<file path="config.mk">
export PLATFORM = asap7
export DESIGN_NAME = complex_div
export DESIGN_NICKNAME = d
export VERILOG_FILES = /design/src/rtl/complex_div_pkg.sv /design/src/rtl/complex_div_udiv.sv /design/src/rtl/complex_div.sv
export SDC_FILE = /design/constraint.sdc
export NUM_CORES = 1
export LEC_CHECK = 0
export ABC_AREA = 1
export BUFFER_PORTS_ARGS = -buffer_cell BUFx3_ASAP7_75t_R
export CAP_MARGIN = 0
export CORE_ASPECT_RATIO = 1.1
export CORE_MARGIN = 1.2
export CORE_UTILIZATION = 65
export CORNER = TC
export CTS_CLUSTER_DIAMETER = 25
export CTS_CLUSTER_SIZE = 20
export DETAILED_ROUTE_END_ITERATION = 6
export GPL_ROUTABILITY_DRIVEN = 0
export HOLD_SLACK_MARGIN = 15.0
export PLACE_DENSITY = 0.84
export SYNTH_ARGS = -nofsm -noshare
export SYNTH_HDL_FRONTEND = slang
export SYNTH_HIERARCHICAL = 1
export SYNTH_MINIMUM_KEEP_SIZE = 0
export SYNTH_SLANG_ARGS = --single-unit
</file>
<file path="constraint.sdc">
# times in ps, capacitances in fF
create_clock -name clk -period 1160 [get_ports clk]
set_input_delay 348 -clock clk [delete_from_list [all_inputs] [get_ports clk]]
set_output_delay 348 -clock clk [all_outputs]
set_load 1 [all_outputs]
</file>
<file path="src/rtl/complex_div_pkg.sv">
// Shared state encoding, default part width and field helpers for the complex divider.
// Operands pack the real part in the upper half and the imaginary part in the lower half.
package complex_pkg;

   typedef enum logic [1:0] {IDLE, PREP, DIV, FIX} state_t;

   localparam int M_DEF  = 8;
   localparam int PART_W = M_DEF;
   localparam int NUM_W  = 2*M_DEF + 1;
   localparam int DEN_W  = 2*M_DEF;

   function automatic logic signed [PART_W-1:0] cx(input logic [2*PART_W-1:0] v);
      return v[2*PART_W-1:PART_W];
   endfunction

   function automatic logic signed [PART_W-1:0] cy(input logic [2*PART_W-1:0] v);
      return v[PART_W-1:0];
   endfunction

endpackage

</file>
<file path="src/rtl/complex_div_udiv.sv">
// Restoring unsigned divider: one quotient bit per cycle, W cycles after start_i.
// A zero divisor still runs to completion; the caller discards that result.
module udiv_seq #(
   parameter int W = 16
) (
   input  logic         clk,
   input  logic         rst_n,
   input  logic         start_i,
   input  logic [W-1:0] dividend_i,
   input  logic [W-1:0] divisor_i,
   output logic         ready_o,
   output logic [W-1:0] quot_o,
   output logic [W-1:0] rem_o
);
   localparam int CW = $clog2(W + 1);

   logic [W-1:0]  quot_q, quot_d, rem_q, rem_d, div_q, div_d;
   logic [CW-1:0] cnt_q, cnt_d;
   logic          busy_q, busy_d, ready_q, ready_d;
   logic [W:0]    shifted, trial;

   always_comb begin
      quot_d  = quot_q;
      rem_d   = rem_q;
      div_d   = div_q;
      cnt_d   = cnt_q;
      busy_d  = busy_q;
      ready_d = ready_q;
      shifted = {rem_q, quot_q[W-1]};
      // Borrow out of the trial subtraction means the shifted remainder is below the divisor.
      trial   = shifted - {1'b0, div_q};
      if (start_i) begin
         quot_d  = dividend_i;
         rem_d   = '0;
         div_d   = divisor_i;
         cnt_d   = '0;
         busy_d  = 1'b1;
         ready_d = 1'b0;
      end else if (busy_q) begin
         if (!trial[W]) begin
            rem_d  = trial[W-1:0];
            quot_d = {quot_q[W-2:0], 1'b1};
         end else begin
            rem_d  = shifted[W-1:0];
            quot_d = {quot_q[W-2:0], 1'b0};
         end
         cnt_d = cnt_q + CW'(1);
         if (cnt_q == CW'(W-1)) begin
            busy_d  = 1'b0;
            ready_d = 1'b1;
         end
      end
   end

   always_ff @(posedge clk or negedge rst_n) begin
      if (!rst_n) begin
         cnt_q   <= '0;
         busy_q  <= 1'b0;
         ready_q <= 1'b0;
      end else begin
         cnt_q   <= cnt_d;
         busy_q  <= busy_d;
         ready_q <= ready_d;
      end
   end

   always_ff @(posedge clk) begin
      quot_q <= quot_d;
      rem_q  <= rem_d;
      div_q  <= div_d;
   end

   assign ready_o = ready_q;
   assign quot_o  = quot_q;
   assign rem_o   = rem_q;

endmodule

</file>
<file path="src/rtl/complex_div.sv">
// Sequential complex divider c = a / b with truncation toward zero, divide-by-zero and
// overflow flags; fixed latency of 2M+2 cycles from the accepting edge to ready.
module complex_div
   import complex_pkg::*;
#(
   parameter int M = M_DEF
) (
   input  logic           clk,
   input  logic           rst,
   input  logic [2*M-1:0] a,
   input  logic [2*M-1:0] b,
   input  logic           start,
   output logic           ready,
   output logic [2*M-1:0] c,
   output logic           dz,
   output logic           ovf
);
   localparam int W  = 2*M;
   localparam int NW = 2*M + 1;
   localparam int CW = $clog2(W + 1);

   state_t               state_q, state_d;
   logic [W-1:0]         a_q, b_q;
   logic                 sx_q, sy_q, zero_q;
   logic [CW-1:0]        cnt_q, cnt_d;
   logic                 ready_q, ready_d, dz_q, dz_d, ovf_q, ovf_d;
   logic [W-1:0]         c_q, c_d;
   logic                 latch_ops, div_go, load_res;
   logic signed [NW-1:0] ax, ay, bx, by, num_x, num_y, sq_x, sq_y;
   logic [W-1:0]         mag_x, mag_y, den;
   logic [W-1:0]         q_x, q_y, r_x, r_y;
   logic                 rdy_x, rdy_y;
   logic                 unused_rem;

   function automatic logic signed [NW-1:0] sext(input logic [M-1:0] v);
      return {{(NW-M){v[M-1]}}, v};
   endfunction

   function automatic logic signed [NW-1:0] apply_sign(input logic neg, input logic [W-1:0] mag);
      logic signed [NW-1:0] m;
      m = {1'b0, mag};
      return neg ? -m : m;
   endfunction

   // A value fits M signed bits only when bits NW-1..M-1 all equal the sign bit.
   function automatic logic out_of_range(input logic signed [NW-1:0] v);
      return !((&v[NW-1:M-1]) || !(|v[NW-1:M-1]));
   endfunction

   assign ax    = sext(a_q[W-1:M]);
   assign ay    = sext(a_q[M-1:0]);
   assign bx    = sext(b_q[W-1:M]);
   assign by    = sext(b_q[M-1:0]);
   assign num_x = ax*bx + ay*by;
   assign num_y = ay*bx - ax*by;
   assign den   = W'(bx*bx + by*by);
   assign mag_x = num_x[NW-1] ? W'(-num_x) : W'(num_x);
   assign mag_y = num_y[NW-1] ? W'(-num_y) : W'(num_y);
   assign sq_x  = apply_sign(sx_q, q_x);
   assign sq_y  = apply_sign(sy_q, q_y);

   always_ff @(posedge clk or negedge rst) begin
      if (!rst) state_q <= IDLE;
      else      state_q <= state_d;
   end

   always_comb begin
      state_d = state_q;
      case (state_q)
         IDLE:    if (start) state_d = PREP;
         PREP:    state_d = DIV;
         DIV:     if (cnt_q == CW'(W-1)) state_d = FIX;
         FIX:     state_d = IDLE;
         default: state_d = IDLE;
      endcase
   end

   always_comb begin
      latch_ops = (state_q == IDLE) && start;
      div_go    = (state_q == PREP);
      load_res  = (state_q == FIX) && rdy_x && rdy_y;
   end

   always_comb begin
      cnt_d   = cnt_q;
      ready_d = ready_q;
      c_d     = c_q;
      dz_d    = dz_q;
      ovf_d   = ovf_q;
      if (latch_ops) ready_d = 1'b0;
      if (div_go)                cnt_d = '0;
      else if (state_q == DIV)   cnt_d = cnt_q + CW'(1);
      if (load_res) begin
         ready_d = 1'b1;
         dz_d    = zero_q;
         c_d     = zero_q ? '0 : {sq_x[M-1:0], sq_y[M-1:0]};
         ovf_d   = !zero_q && (out_of_range(sq_x) || out_of_range(sq_y));
      end
   end

   // Control and result registers
   always_ff @(posedge clk or negedge rst) begin
      if (!rst) begin
         cnt_q   <= '0;
         ready_q <= 1'b0;
         c_q     <= '0;
         dz_q    <= 1'b0;
         ovf_q   <= 1'b0;
         sx_q    <= 1'b0;
         sy_q    <= 1'b0;
         zero_q  <= 1'b0;
      end else begin
         cnt_q   <= cnt_d;
         ready_q <= ready_d;
         c_q     <= c_d;
         dz_q    <= dz_d;
         ovf_q   <= ovf_d;
         if (div_go) begin
            sx_q   <= num_x[NW-1];
            sy_q   <= num_y[NW-1];
            zero_q <= (den == '0);
         end
      end
   end

   always_ff @(posedge clk) begin
      if (latch_ops) begin
         a_q <= a;
         b_q <= b;
      end
   end

   udiv_seq #(.W(W)) u_div_x (
      .clk       (clk),
      .rst_n     (rst),
      .start_i   (div_go),
      .dividend_i(mag_x),
      .divisor_i (den),
      .ready_o   (rdy_x),
      .quot_o    (q_x),
      .rem_o     (r_x)
   );

   udiv_seq #(.W(W)) u_div_y (
      .clk       (clk),
      .rst_n     (rst),
      .start_i   (div_go),
      .dividend_i(mag_y),
      .divisor_i (den),
      .ready_o   (rdy_y),
      .quot_o    (q_y),
      .rem_o     (r_y)
   );

   assign unused_rem = ^{r_x, r_y};

   assign ready = ready_q;
   assign c     = c_q;
   assign dz    = dz_q;
   assign ovf   = ovf_q;

endmodule
</file>
==> impl_metrics.env, run 1 <==
export IMPL_status="finished, final reports clean"
export IMPL_drt_iter0_drc=583
export IMPL_syn_to_final_growth_pct=3.446
export IMPL_crit_arrival_ps=1139
export IMPL_overflow=0
export IMPL_fin_crit_sh_pct=91.81
export IMPL_finClkSkew_ps=12.29
export IMPL_avgSynthCellArea_sq_um=0.1153
export IMPL_seq_area_frac_synth_pct=14.98
export IMPL_synth_ff_type="DFFHQNx1"
export IMPL_m3WireLength_um=4017
export IMPL_period_needed_ps=1065
export IMPL_timing_slew_headroom_pct=32.20
export IMPL_dr_pass1_iters=5
export IMPL_max_cap_violations=0
export IMPL_min_delay_start="ovf"
export IMPL_wl_m4_um=880
export IMPL_netlist_area_sq_um=357.9
export IMPL_synth_top_area_share_pct=17.97
export IMPL_reg2reg_to="u_div_y/quot_o[11]"
export IMPL_required_ps=1234
export IMPL_tightest_slew_ps=217.0
export IMPL_worstSetupPathType="flip-flop to flip-flop"
export IMPL_cts_root_buf="BUFx8"
export IMPL_clk_latency_ps=89
export IMPL_antenna_cells=0
export IMPL_place_inst=3294
export IMPL_setup_worst_path_end_class="flip-flop"
export IMPL_path_clk_slew_ps=15
export IMPL_ios=54
export IMPL_cts_resized=0
export IMPL_hold_class="flip-flop to flip-flop"
export IMPL_yosysWarnings=34
export IMPL_drt_m2_wl_um=2107
export IMPL_cp_max_fo=14
export IMPL_r2r_start="a_q[13]"
export IMPL_worst_r2r_setup_slack_ps=95
export IMPL_die_area_sq_um=669.1
export IMPL_coreArea_sq_um=541.9
export IMPL_cts_hold_repair_buffers=0
export IMPL_initial_core_util_pct=66.04
export IMPL_setup_viol=0
export IMPL_grt_use_total_pct=13.39
export IMPL_maxSlewViolCount=0
export IMPL_cts_tree="built"
export IMPL_drive_above_1_share_pct=23.52
export IMPL_fmax_mhz=939.0
export IMPL_hold_violations=0
export IMPL_reg2regPathDepth=25
export IMPL_grt_pass1_vias=23750
export IMPL_synth_async_reset_ratio_pct=25.15
export IMPL_synth_cell_types=44
export IMPL_drc=0
export IMPL_rsz0062_at_grt="false"
export IMPL_fin_cells=3326
export IMPL_die_h_um=27.01
export IMPL_clock_path_buffers=2
export IMPL_wire_per_inst_um=2.168
export IMPL_grt_pass1_wl_um=11620
export IMPL_synth_seq_cells=171
export IMPL_routed_via_density=7.223
export IMPL_utilization_pct=68.31
export IMPL_synthTopCellsByArea="FAx1, XOR2x2, NOR2x1"
export IMPL_cts_sinks=171
export IMPL_vias=24020
export IMPL_fin_nets=3483
export IMPL_min_to="ovf"
export IMPL_synth_largest_area_cell="FAx1"
export IMPL_cts_buffers_inserted=17
export IMPL_fp_dieW_um=24.77
export IMPL_port_buffers=53
export IMPL_grt_max_degree=75
export IMPL_rows=90
export IMPL_holdWs_ps=57.03
export IMPL_startpoint="a_q[13]"
export IMPL_cts_setup_buffers=0
export IMPL_cts_htree_levels=4
export IMPL_start_kind="flip-flop"
export IMPL_routed_wirelength_um=7211
export IMPL_tns_ps=0
export IMPL_whs_path_depth=1
export IMPL_hpwl_um=5924
export IMPL_synthesis_instances=3105
export IMPL_ant_nets=0
[state kept, by name, indices dropped and copies added, names as in the netlist, 2 cells and up]
signal and count:
a_q 16, b_q 16, c 16, u_div_x/div_q 16, u_div_x/quot_o 16, u_div_x/rem_o 16
u_div_y/div_q 16, u_div_y/quot_o 16, u_div_y/rem_o 16, cnt_q 5, u_div_x/cnt_q 5, u_div_y/cnt_q 5
state_q 2
[synthesized netlist by cell type, types with 8 or more instances]
cell type    count
AO221x1         34
AOI21x1         73
FAx1           315
XOR2x2         286
AND2x2         135
INVx2           29
AND3x1          25
BUFx2          100
NAND2x1        201
AO21x1         148
MAJx2            8
DFFASRHQNx1     43
OA21x2          42
DFFHQNx1       128
OR2x2           11
AO32x1          28
INVx3            8
NAND3x1          8
NOR2x1         460
NAND2x2          8
OAI21x1        143
OR3x1           30
XNOR2x2         66
INVx1          676
NOR2x2          16
AO22x1          21
[layer usage]
| metal | share of wire, % | track usage, % |
|---|---|---|
| M2 | 29 | 27.65 |
| M3 | 56 | 30.90 |
| M4 | 12 | 3.108 |
| M5 | 2.8 | 2.829 |
| M6 | 0.055 | 0 |
| M7 | 0 | 0 |
[worst max path at each step]
stage	endpoint	slack [ps]	depth (start not counted)
2_1_floorplan	u_div_y/quot_o[6]	206	29
3_3_place_gp	u_div_y/quot_o[3]	122	25
3_5_place_dp	u_div_y/quot_o[11]	103	25
4_1_cts	u_div_y/quot_o[4]	99	25
5_1_grt	u_div_y/quot_o[4]	53	26
6_report	u_div_y/quot_o[11]	95	25
[cell families (layout without fill, tap and decap cells)]
logic type	Yosys count	in the layout	share of synthesized area [%]
simple gates	915	915	23.41
xor+xnor	352	352	15.77
compound gates	505	505	15.59
flops	171	171	14.98
other cells	3	43	0.03667
fa+ha+maj	323	323	18.26
buf+inv	836	837	11.94
[through the flow]
step	setup slack [ps]	instance area [sq um]
2_1_floorplan	206.3	359.6
3_3_place_gp	122.4	362.1
3_5_place_dp	102.9	362.1
4_1_cts	98.89	370.2
5_1_grt	52.74	370.2
6_report	95.05	370.2
[critical path: stages, from the launching register on]
cell	delay [ps]
DFFHQNx1	114
INVx1	68
NAND2x1	39
FAx1	52
INVx1	20
FAx1	67
XOR2x2	49
FAx1	41
INVx1	20
FAx1	42
INVx1	20
FAx1	82
FAx1	53
AO221x1	38
OA21x2	24
AND2x2	21
INVx1	9
AOI22x1	21
AO21x1	28
AND3x1	30
NOR3x1	45
INVx1	59
NOR2x1	27
XNOR2x2	29
AND2x2	19
AO221x1	32
[placed cells by master (no fill, tap or decap), types with 16 or more instances in the layout]
master | Yosys | final
AO21x1 | 148 | 148
DFFHQNx1 | 128 | 128
XNOR2x2 | 66 | 66
AOI21x1 | 73 | 73
OR3x1 | 30 | 30
TIEHIx1 | 3 | 43
AND3x1 | 25 | 25
NOR2x1 | 460 | 460
INVx2 | 29 | 29
AO221x1 | 34 | 34
DFFASRHQNx1 | 43 | 43
AND2x2 | 135 | 135
NOR2x2 | 16 | 16
AO22x1 | 21 | 21
INVx1 | 676 | 676
XOR2x2 | 286 | 286
AO32x1 | 28 | 28
BUFx16f | 2 | 16
FAx1 | 315 | 315
OA21x2 | 42 | 42
BUFx3 | 7 | 88
OAI21x1 | 143 | 143
NAND2x1 | 201 | 201
[area by class of cell]
class                      instances  area, sq um
clock buffer                      17        5.307
clock inverter                    15        2.770
fill                            2665        171.7
inverter                         715        32.02
multi-input combinational       2095        261.4
sequential                       171        53.63
tap                              180        5.249
tie                               43        1.881
timing repair buffer              90        7.990
Power of run 1 is left out: the tool's default activity adds up to more than one toggle a clock period on the data nets, which glitch-free logic cannot reach.
==> run 2, diff against run 1 <==
--- a/config.mk
+++ b/config.mk
@@ -10,14 +10,13 @@
 export CAP_MARGIN = 0
 export CORE_ASPECT_RATIO = 1.1
 export CORE_MARGIN = 1.2
-export CORE_UTILIZATION = 65
+export CORE_UTILIZATION = 40
 export CORNER = TC
 export CTS_CLUSTER_DIAMETER = 25
 export CTS_CLUSTER_SIZE = 20
 export DETAILED_ROUTE_END_ITERATION = 6
 export GPL_ROUTABILITY_DRIVEN = 0
 export HOLD_SLACK_MARGIN = 15.0
-export PLACE_DENSITY = 0.84
 export SYNTH_ARGS = -nofsm -noshare
 export SYNTH_HDL_FRONTEND = slang
 export SYNTH_HIERARCHICAL = 1
==> constraint.sdc (replaced) <==
# times in ps, capacitances in fF
create_clock -name clk -period 1220 [get_ports clk]
set_input_delay 366 -clock clk [delete_from_list [all_inputs] [get_ports clk]]
set_output_delay 366 -clock clk [all_outputs]
set_load 1 [all_outputs]
==> run 2 against run 1 <==
Routed wire length is 2.0% higher. Die area is 56% higher. Critical path depth stayed put. Critical endpoint is now u_div_y/quot_o[4]. Sequential share of layout area is 0.14 points lower. Via count is 3.5% lower.
==> impl_metrics.env, run 2 (same netlist as run 1, synthesis figures left out) <==
export IMPL_status="finished, final reports clean"
export IMPL_antenna_cells=0
export IMPL_routed_via_density=6.744
export IMPL_ant_nets=0
export IMPL_die_h_um=33.77
export IMPL_period_needed_ps=1059
export IMPL_wire_per_inst_um=2.141
export IMPL_grt_pass1_wl_um=11530
export IMPL_tightest_slew_ps=263.3
export IMPL_required_ps=1292
export IMPL_final_common_cell="INVx1"
export IMPL_fillers=4638
export IMPL_hold_violations=0
export IMPL_timing_slew_headroom_pct=17.72
export IMPL_cts_root_buf="BUFx8"
export IMPL_rows=115
export IMPL_setup_worst_path_end_class="flip-flop"
export IMPL_start_kind="flip-flop"
export IMPL_cts_htree_levels=4
export IMPL_cts_sinks=171
export IMPL_overflow=0
export IMPL_fmax_mhz=944.2
export IMPL_final_cell_mix="INVx1, NOR2x1, FAx1"
export IMPL_fin_crit_sh_pct=86.82
export IMPL_grt_pass1_vias=21750
export IMPL_drive_above_1_share_pct=23.54
export IMPL_clock_path_buffers=2
export IMPL_clk_latency_ps=87
export IMPL_multiInputGateArea_sq_um=261.4
export IMPL_cp_max_fo=22
export IMPL_worst_r2r_setup_slack_ps=161
export IMPL_finClkSkew_ps=12.70
export IMPL_hpwl_um=5980
export IMPL_cts_hold_repair_buffers=0
export IMPL_path_clk_slew_ps=18
export IMPL_reg2regPathDepth=25
export IMPL_cts_setup_buffers=0
export IMPL_grt_max_degree=85
export IMPL_initial_core_util_pct=40.50
export IMPL_worstSetupPathType="flip-flop to flip-flop"
export IMPL_fp_dieW_um=30.92
export IMPL_drt_iter0_drc=497
export IMPL_crit_arrival_ps=1132
export IMPL_drc=0
export IMPL_grt_use_total_pct=8.636
export IMPL_startpoint="b_q[9]"
export IMPL_wl_m4_um=572
export IMPL_reg2reg_to="u_div_y/quot_o[4]"
export IMPL_cts_tree="built"
export IMPL_syn_to_final_growth_pct=4.432
export IMPL_max_cap_violations=0
export IMPL_seqCellArea_sq_um=53.63
export IMPL_setup_viol=0
export IMPL_coreArea_sq_um=883.6
export IMPL_hold_class="flip-flop to flip-flop"
export IMPL_rsz0062_at_grt="false"
export IMPL_drt_m2_wl_um=2890
export IMPL_ios=54
export IMPL_cts_resized=0
export IMPL_die_area_sq_um=1044
export IMPL_port_buffers=53
export IMPL_crit_end="u_div_y/quot_o[4]"
export IMPL_dr_pass1_iters=4
export IMPL_fin_nets=3485
export IMPL_m3WireLength_um=3802
export IMPL_maxSlewViolCount=0
export IMPL_routed_wirelength_um=7358
export IMPL_vias=23170
export IMPL_tns_ps=0
export IMPL_r2r_start="b_q[9]"
export IMPL_cts_buffers_inserted=17
-- run 2: changes by cell type in the layout (fill, tap and decap cells not counted), sizes merged --
cell	change
BUF	+6
INV	-3
CKINVDC	-1
-- run 2: through the flow --
step                setup slack (ps)  hold WS, ps  std cells  utilization, %  instance area (sq um)
detailed placement             176.0        57.91       3404           41.38                  365.6
floorplan                      266.3        54.73       3145               -                  359.6
finish                         160.9        57.51       3436           42.30                  373.7
global route                   119.3        59.39       3436           42.30                  373.7
CTS                            167.3        57.53       3436           42.30                  373.7
global placement               180.7        57.31       3404           41.38                  365.6
-- run 2: layout make-up --
cell class	count	share of cell area (%)
Sequential cell	171	14.35
Inverter	715	8.567
Tap cell	288	2.247
Timing Repair Buffer	92	2.231
Multi-Input combinational cell	2095	69.93
Tie cell	43	0.5032
Clock inverter	11	0.5422
Clock buffer	21	1.627
-- run 2: worst min-delay path by stage --
stage	endpoint	cells after the start	start	slack (ps)
floorplan	ovf	1	ovf	55
global placement	ready	1	ready	57
detailed placement	ovf	1	ovf	58
CTS	ovf	1	ovf	58
global route	ovf	1	ovf	59
finish	ready	1	ready	58
-- run 2: critical path, cell delays in order (launching register included) --
cell,delay [ps]
DFFHQNx1,57
BUFx3,43
INVx1,99
NAND2x1,46
FAx1,83
FAx1,59
INVx1,21
FAx1,48
INVx1,21
FAx1,40
INVx1,20
FAx1,69
INVx1,29
AO221x1,33
OA21x2,24
AND2x2,20
INVx1,9
AOI22x1,21
AO21x1,28
AND3x1,29
NOR3x1,45
INVx1,57
AO21x1,28
XOR2x2,27
AND2x2,18
AO221x1,31
-- run 2: metal layers --
layer  up-vias  global-route usage [%]  part of all wire, %
M7           -                       0                    0
M6           0                       0                    0
M5           0                   1.305                  1.3
M4          72                   1.691                  7.8
M3         987                   18.27                   52
M2       13470                   20.50                   39
M1        8647                       -                    -
Power of run 2 is left out for the same reason.
==> run 3, diff against run 2 <==
--- a/config.mk
+++ b/config.mk
@@ -17,6 +17,7 @@
 export DETAILED_ROUTE_END_ITERATION = 6
 export GPL_ROUTABILITY_DRIVEN = 0
 export HOLD_SLACK_MARGIN = 15.0
+export PLACE_DENSITY = 0.64
 export SYNTH_ARGS = -nofsm -noshare
 export SYNTH_HDL_FRONTEND = slang
 export SYNTH_HIERARCHICAL = 1
==> run 3 against run 2 <==
Die area unchanged. Design area about the same. Clock skew is 2.1 ps lower. Worst setup slack worse by 0.30 ps. Routed wire length down 1.5%. Global-route usage decreased by 0.097 points. Via count rose by 0.31%. Cell count did not move. Flip-flop and latch count unchanged.
==> impl_metrics.env, run 3 (same netlist as run 1, synthesis figures left out) <==
export IMPL_final_cell_mix="INVx1, NOR2x1, FAx1"
export IMPL_post_place_ws_ps=169.5
export IMPL_rows=115
export IMPL_finClkSkew_ps=10.61
export IMPL_routed_wirelength_um=7251
export IMPL_required_ps=1287
export IMPL_die_area_sq_um=1044
export IMPL_port_buffers=53
export IMPL_hold_class="flip-flop to flip-flop"
export IMPL_fp_dieW_um=30.92
export IMPL_dr_pass1_iters=6
export IMPL_cts_root_buf="BUFx8"
export IMPL_clk_latency_ps=86
export IMPL_fin_cells=3436
export IMPL_drt_m2_wl_um=2712
export IMPL_overflow=0
export IMPL_cts_buffers_inserted=17
export IMPL_cp_slowest_cell="DFFHQNx1"
export IMPL_syn_to_final_growth_pct=4.396
export IMPL_hpwl_um=5911
export IMPL_final_common_cell="INVx1"
export IMPL_crit_arrival_ps=1126
export IMPL_rsz0062_at_grt="false"
export IMPL_drc=0
export IMPL_period_needed_ps=1059
export IMPL_cts_tree="built"
export IMPL_multiInputGateArea_sq_um=261.4
export IMPL_timing_slew_headroom_pct=27.10
export IMPL_min_delay_start="ovf"
export IMPL_worstSetupPathType="flip-flop to flip-flop"
export IMPL_status="finished, final reports clean"
export IMPL_m3WireLength_um=3794
export IMPL_grt_pass1_vias=22020
export IMPL_cts_resized=0
export IMPL_cp_max_fo=13
export IMPL_seqCellArea_sq_um=53.63
export IMPL_r2r_start="b_q[1]"
export IMPL_place_inst=3404
export IMPL_setup_worst_path_end_class="flip-flop"
export IMPL_drive_above_1_share_pct=23.57
export IMPL_clock_path_buffers=2
export IMPL_ant_nets=0
export IMPL_vias=23250
export IMPL_fin_nets=3485
export IMPL_drt_iter0_drc=617
export IMPL_initial_core_util_pct=40.50
export IMPL_fmax_mhz=943.9
export IMPL_antenna_cells=0
export IMPL_tightest_slew_ps=233.3
export IMPL_max_cap_violations=0
export IMPL_cts_setup_buffers=0
export IMPL_coreArea_sq_um=883.6
export IMPL_startpoint="b_q[1]"
export IMPL_die_h_um=33.77
export IMPL_grt_use_total_pct=8.539
export IMPL_wire_per_inst_um=2.110
export IMPL_grt_max_degree=59
export IMPL_path_clk_slew_ps=18
export IMPL_fillers=4629
export IMPL_setup_ws_ps=160.5
export IMPL_tns_ps=0
export IMPL_wl_m4_um=653
export IMPL_hold_violations=0
export IMPL_cts_htree_levels=4
export IMPL_maxSlewViolCount=0
export IMPL_cts_sinks=171
export IMPL_grt_pass1_wl_um=11480
export IMPL_ios=54
export IMPL_holdWs_ps=56.63
export IMPL_routed_via_density=6.765
export IMPL_setup_viol=0
export IMPL_crit_path_max_incr_delay_ps=113
export IMPL_cts_hold_repair_buffers=0
export IMPL_start_kind="flip-flop"
export IMPL_crit_chain="BUFx3 -> NOR2x1 -> AO21x1 -> NAND2x1 -> XOR2x2 -> INVx1 -> FAx1 -> FAx1 -> INVx1 -> FAx1 -> INVx1 -> FAx1 -> INVx1 -> FAx1 -> NOR2x1 -> NOR2x1 -> AO21x1 -> AO21x1 -> NOR3x1 -> INVx1 -> AO21x1 -> XOR2x2 -> AND2x2 -> AO221x1"
export IMPL_fin_crit_sh_pct=86.84
==> run 3: changes by cell type in the layout (fill, tap and decap cells not counted), sizes merged <==
| cell | change |
|---|---|
| BUF | -1 |
| CKINVDC | +1 |
==> run 3: final timing paths <==
| kind | to | slack [ps] | cells after the start |
|---|---|---|---|
| max | u_div_y/quot_o[4] | 161 | 24 |
| min | ovf | 57 | 1 |
| max reg2reg | u_div_y/quot_o[4] | 161 | 24 |
| min reg2reg | ovf | 57 | 1 |
| max in group asynchronous | cnt_q[4] | 877 | 1 |
| min in group asynchronous | c[15] | 297 | 1 |
==> run 3: area by class of cell <==
class / instances / area share, %
inverter: 715 / 8.570
tap: 288 / 2.248
clock inverter: 12 / 0.6634
multi-input combinational: 2095 / 69.96
timing repair buffer: 92 / 2.185
sequential: 171 / 14.35
clock buffer: 20 / 1.518
tie: 43 / 0.5034
==> run 3: metal layers <==
layer	part of all wire (%)	track usage (%)	vias up
M7	0	0	-
M6	0	0	0
M4	9.0	1.899	64
M2	37	19.85	13380
M5	1.3	1.176	0
M3	52	18.34	1158
M1	-	-	8647
==> run 3: stage by stage <==
step / instance area [sq um] / utilization (%)
2_1_floorplan: 359.6 / -
5_1_grt: 373.6 / 42.28
4_1_cts: 373.6 / 42.28
3_3_place_gp: 365.5 / 41.36
3_5_place_dp: 365.5 / 41.36
6_report: 373.6 / 42.28
==> run 3: worst max-delay path: cells and delay by family (launching register included) <==
family / cells / cell delay, ps
adder cells (fa/ha/maj): 5 / 323
buffers and inverters: 6 / 204
AND/OR/NAND/NOR: 6 / 174
AO/OA/AOI/OAI: 5 / 141
flip-flops: 1 / 113
XOR/XNOR: 2 / 75
Power of run 3 is left out for the same reason.
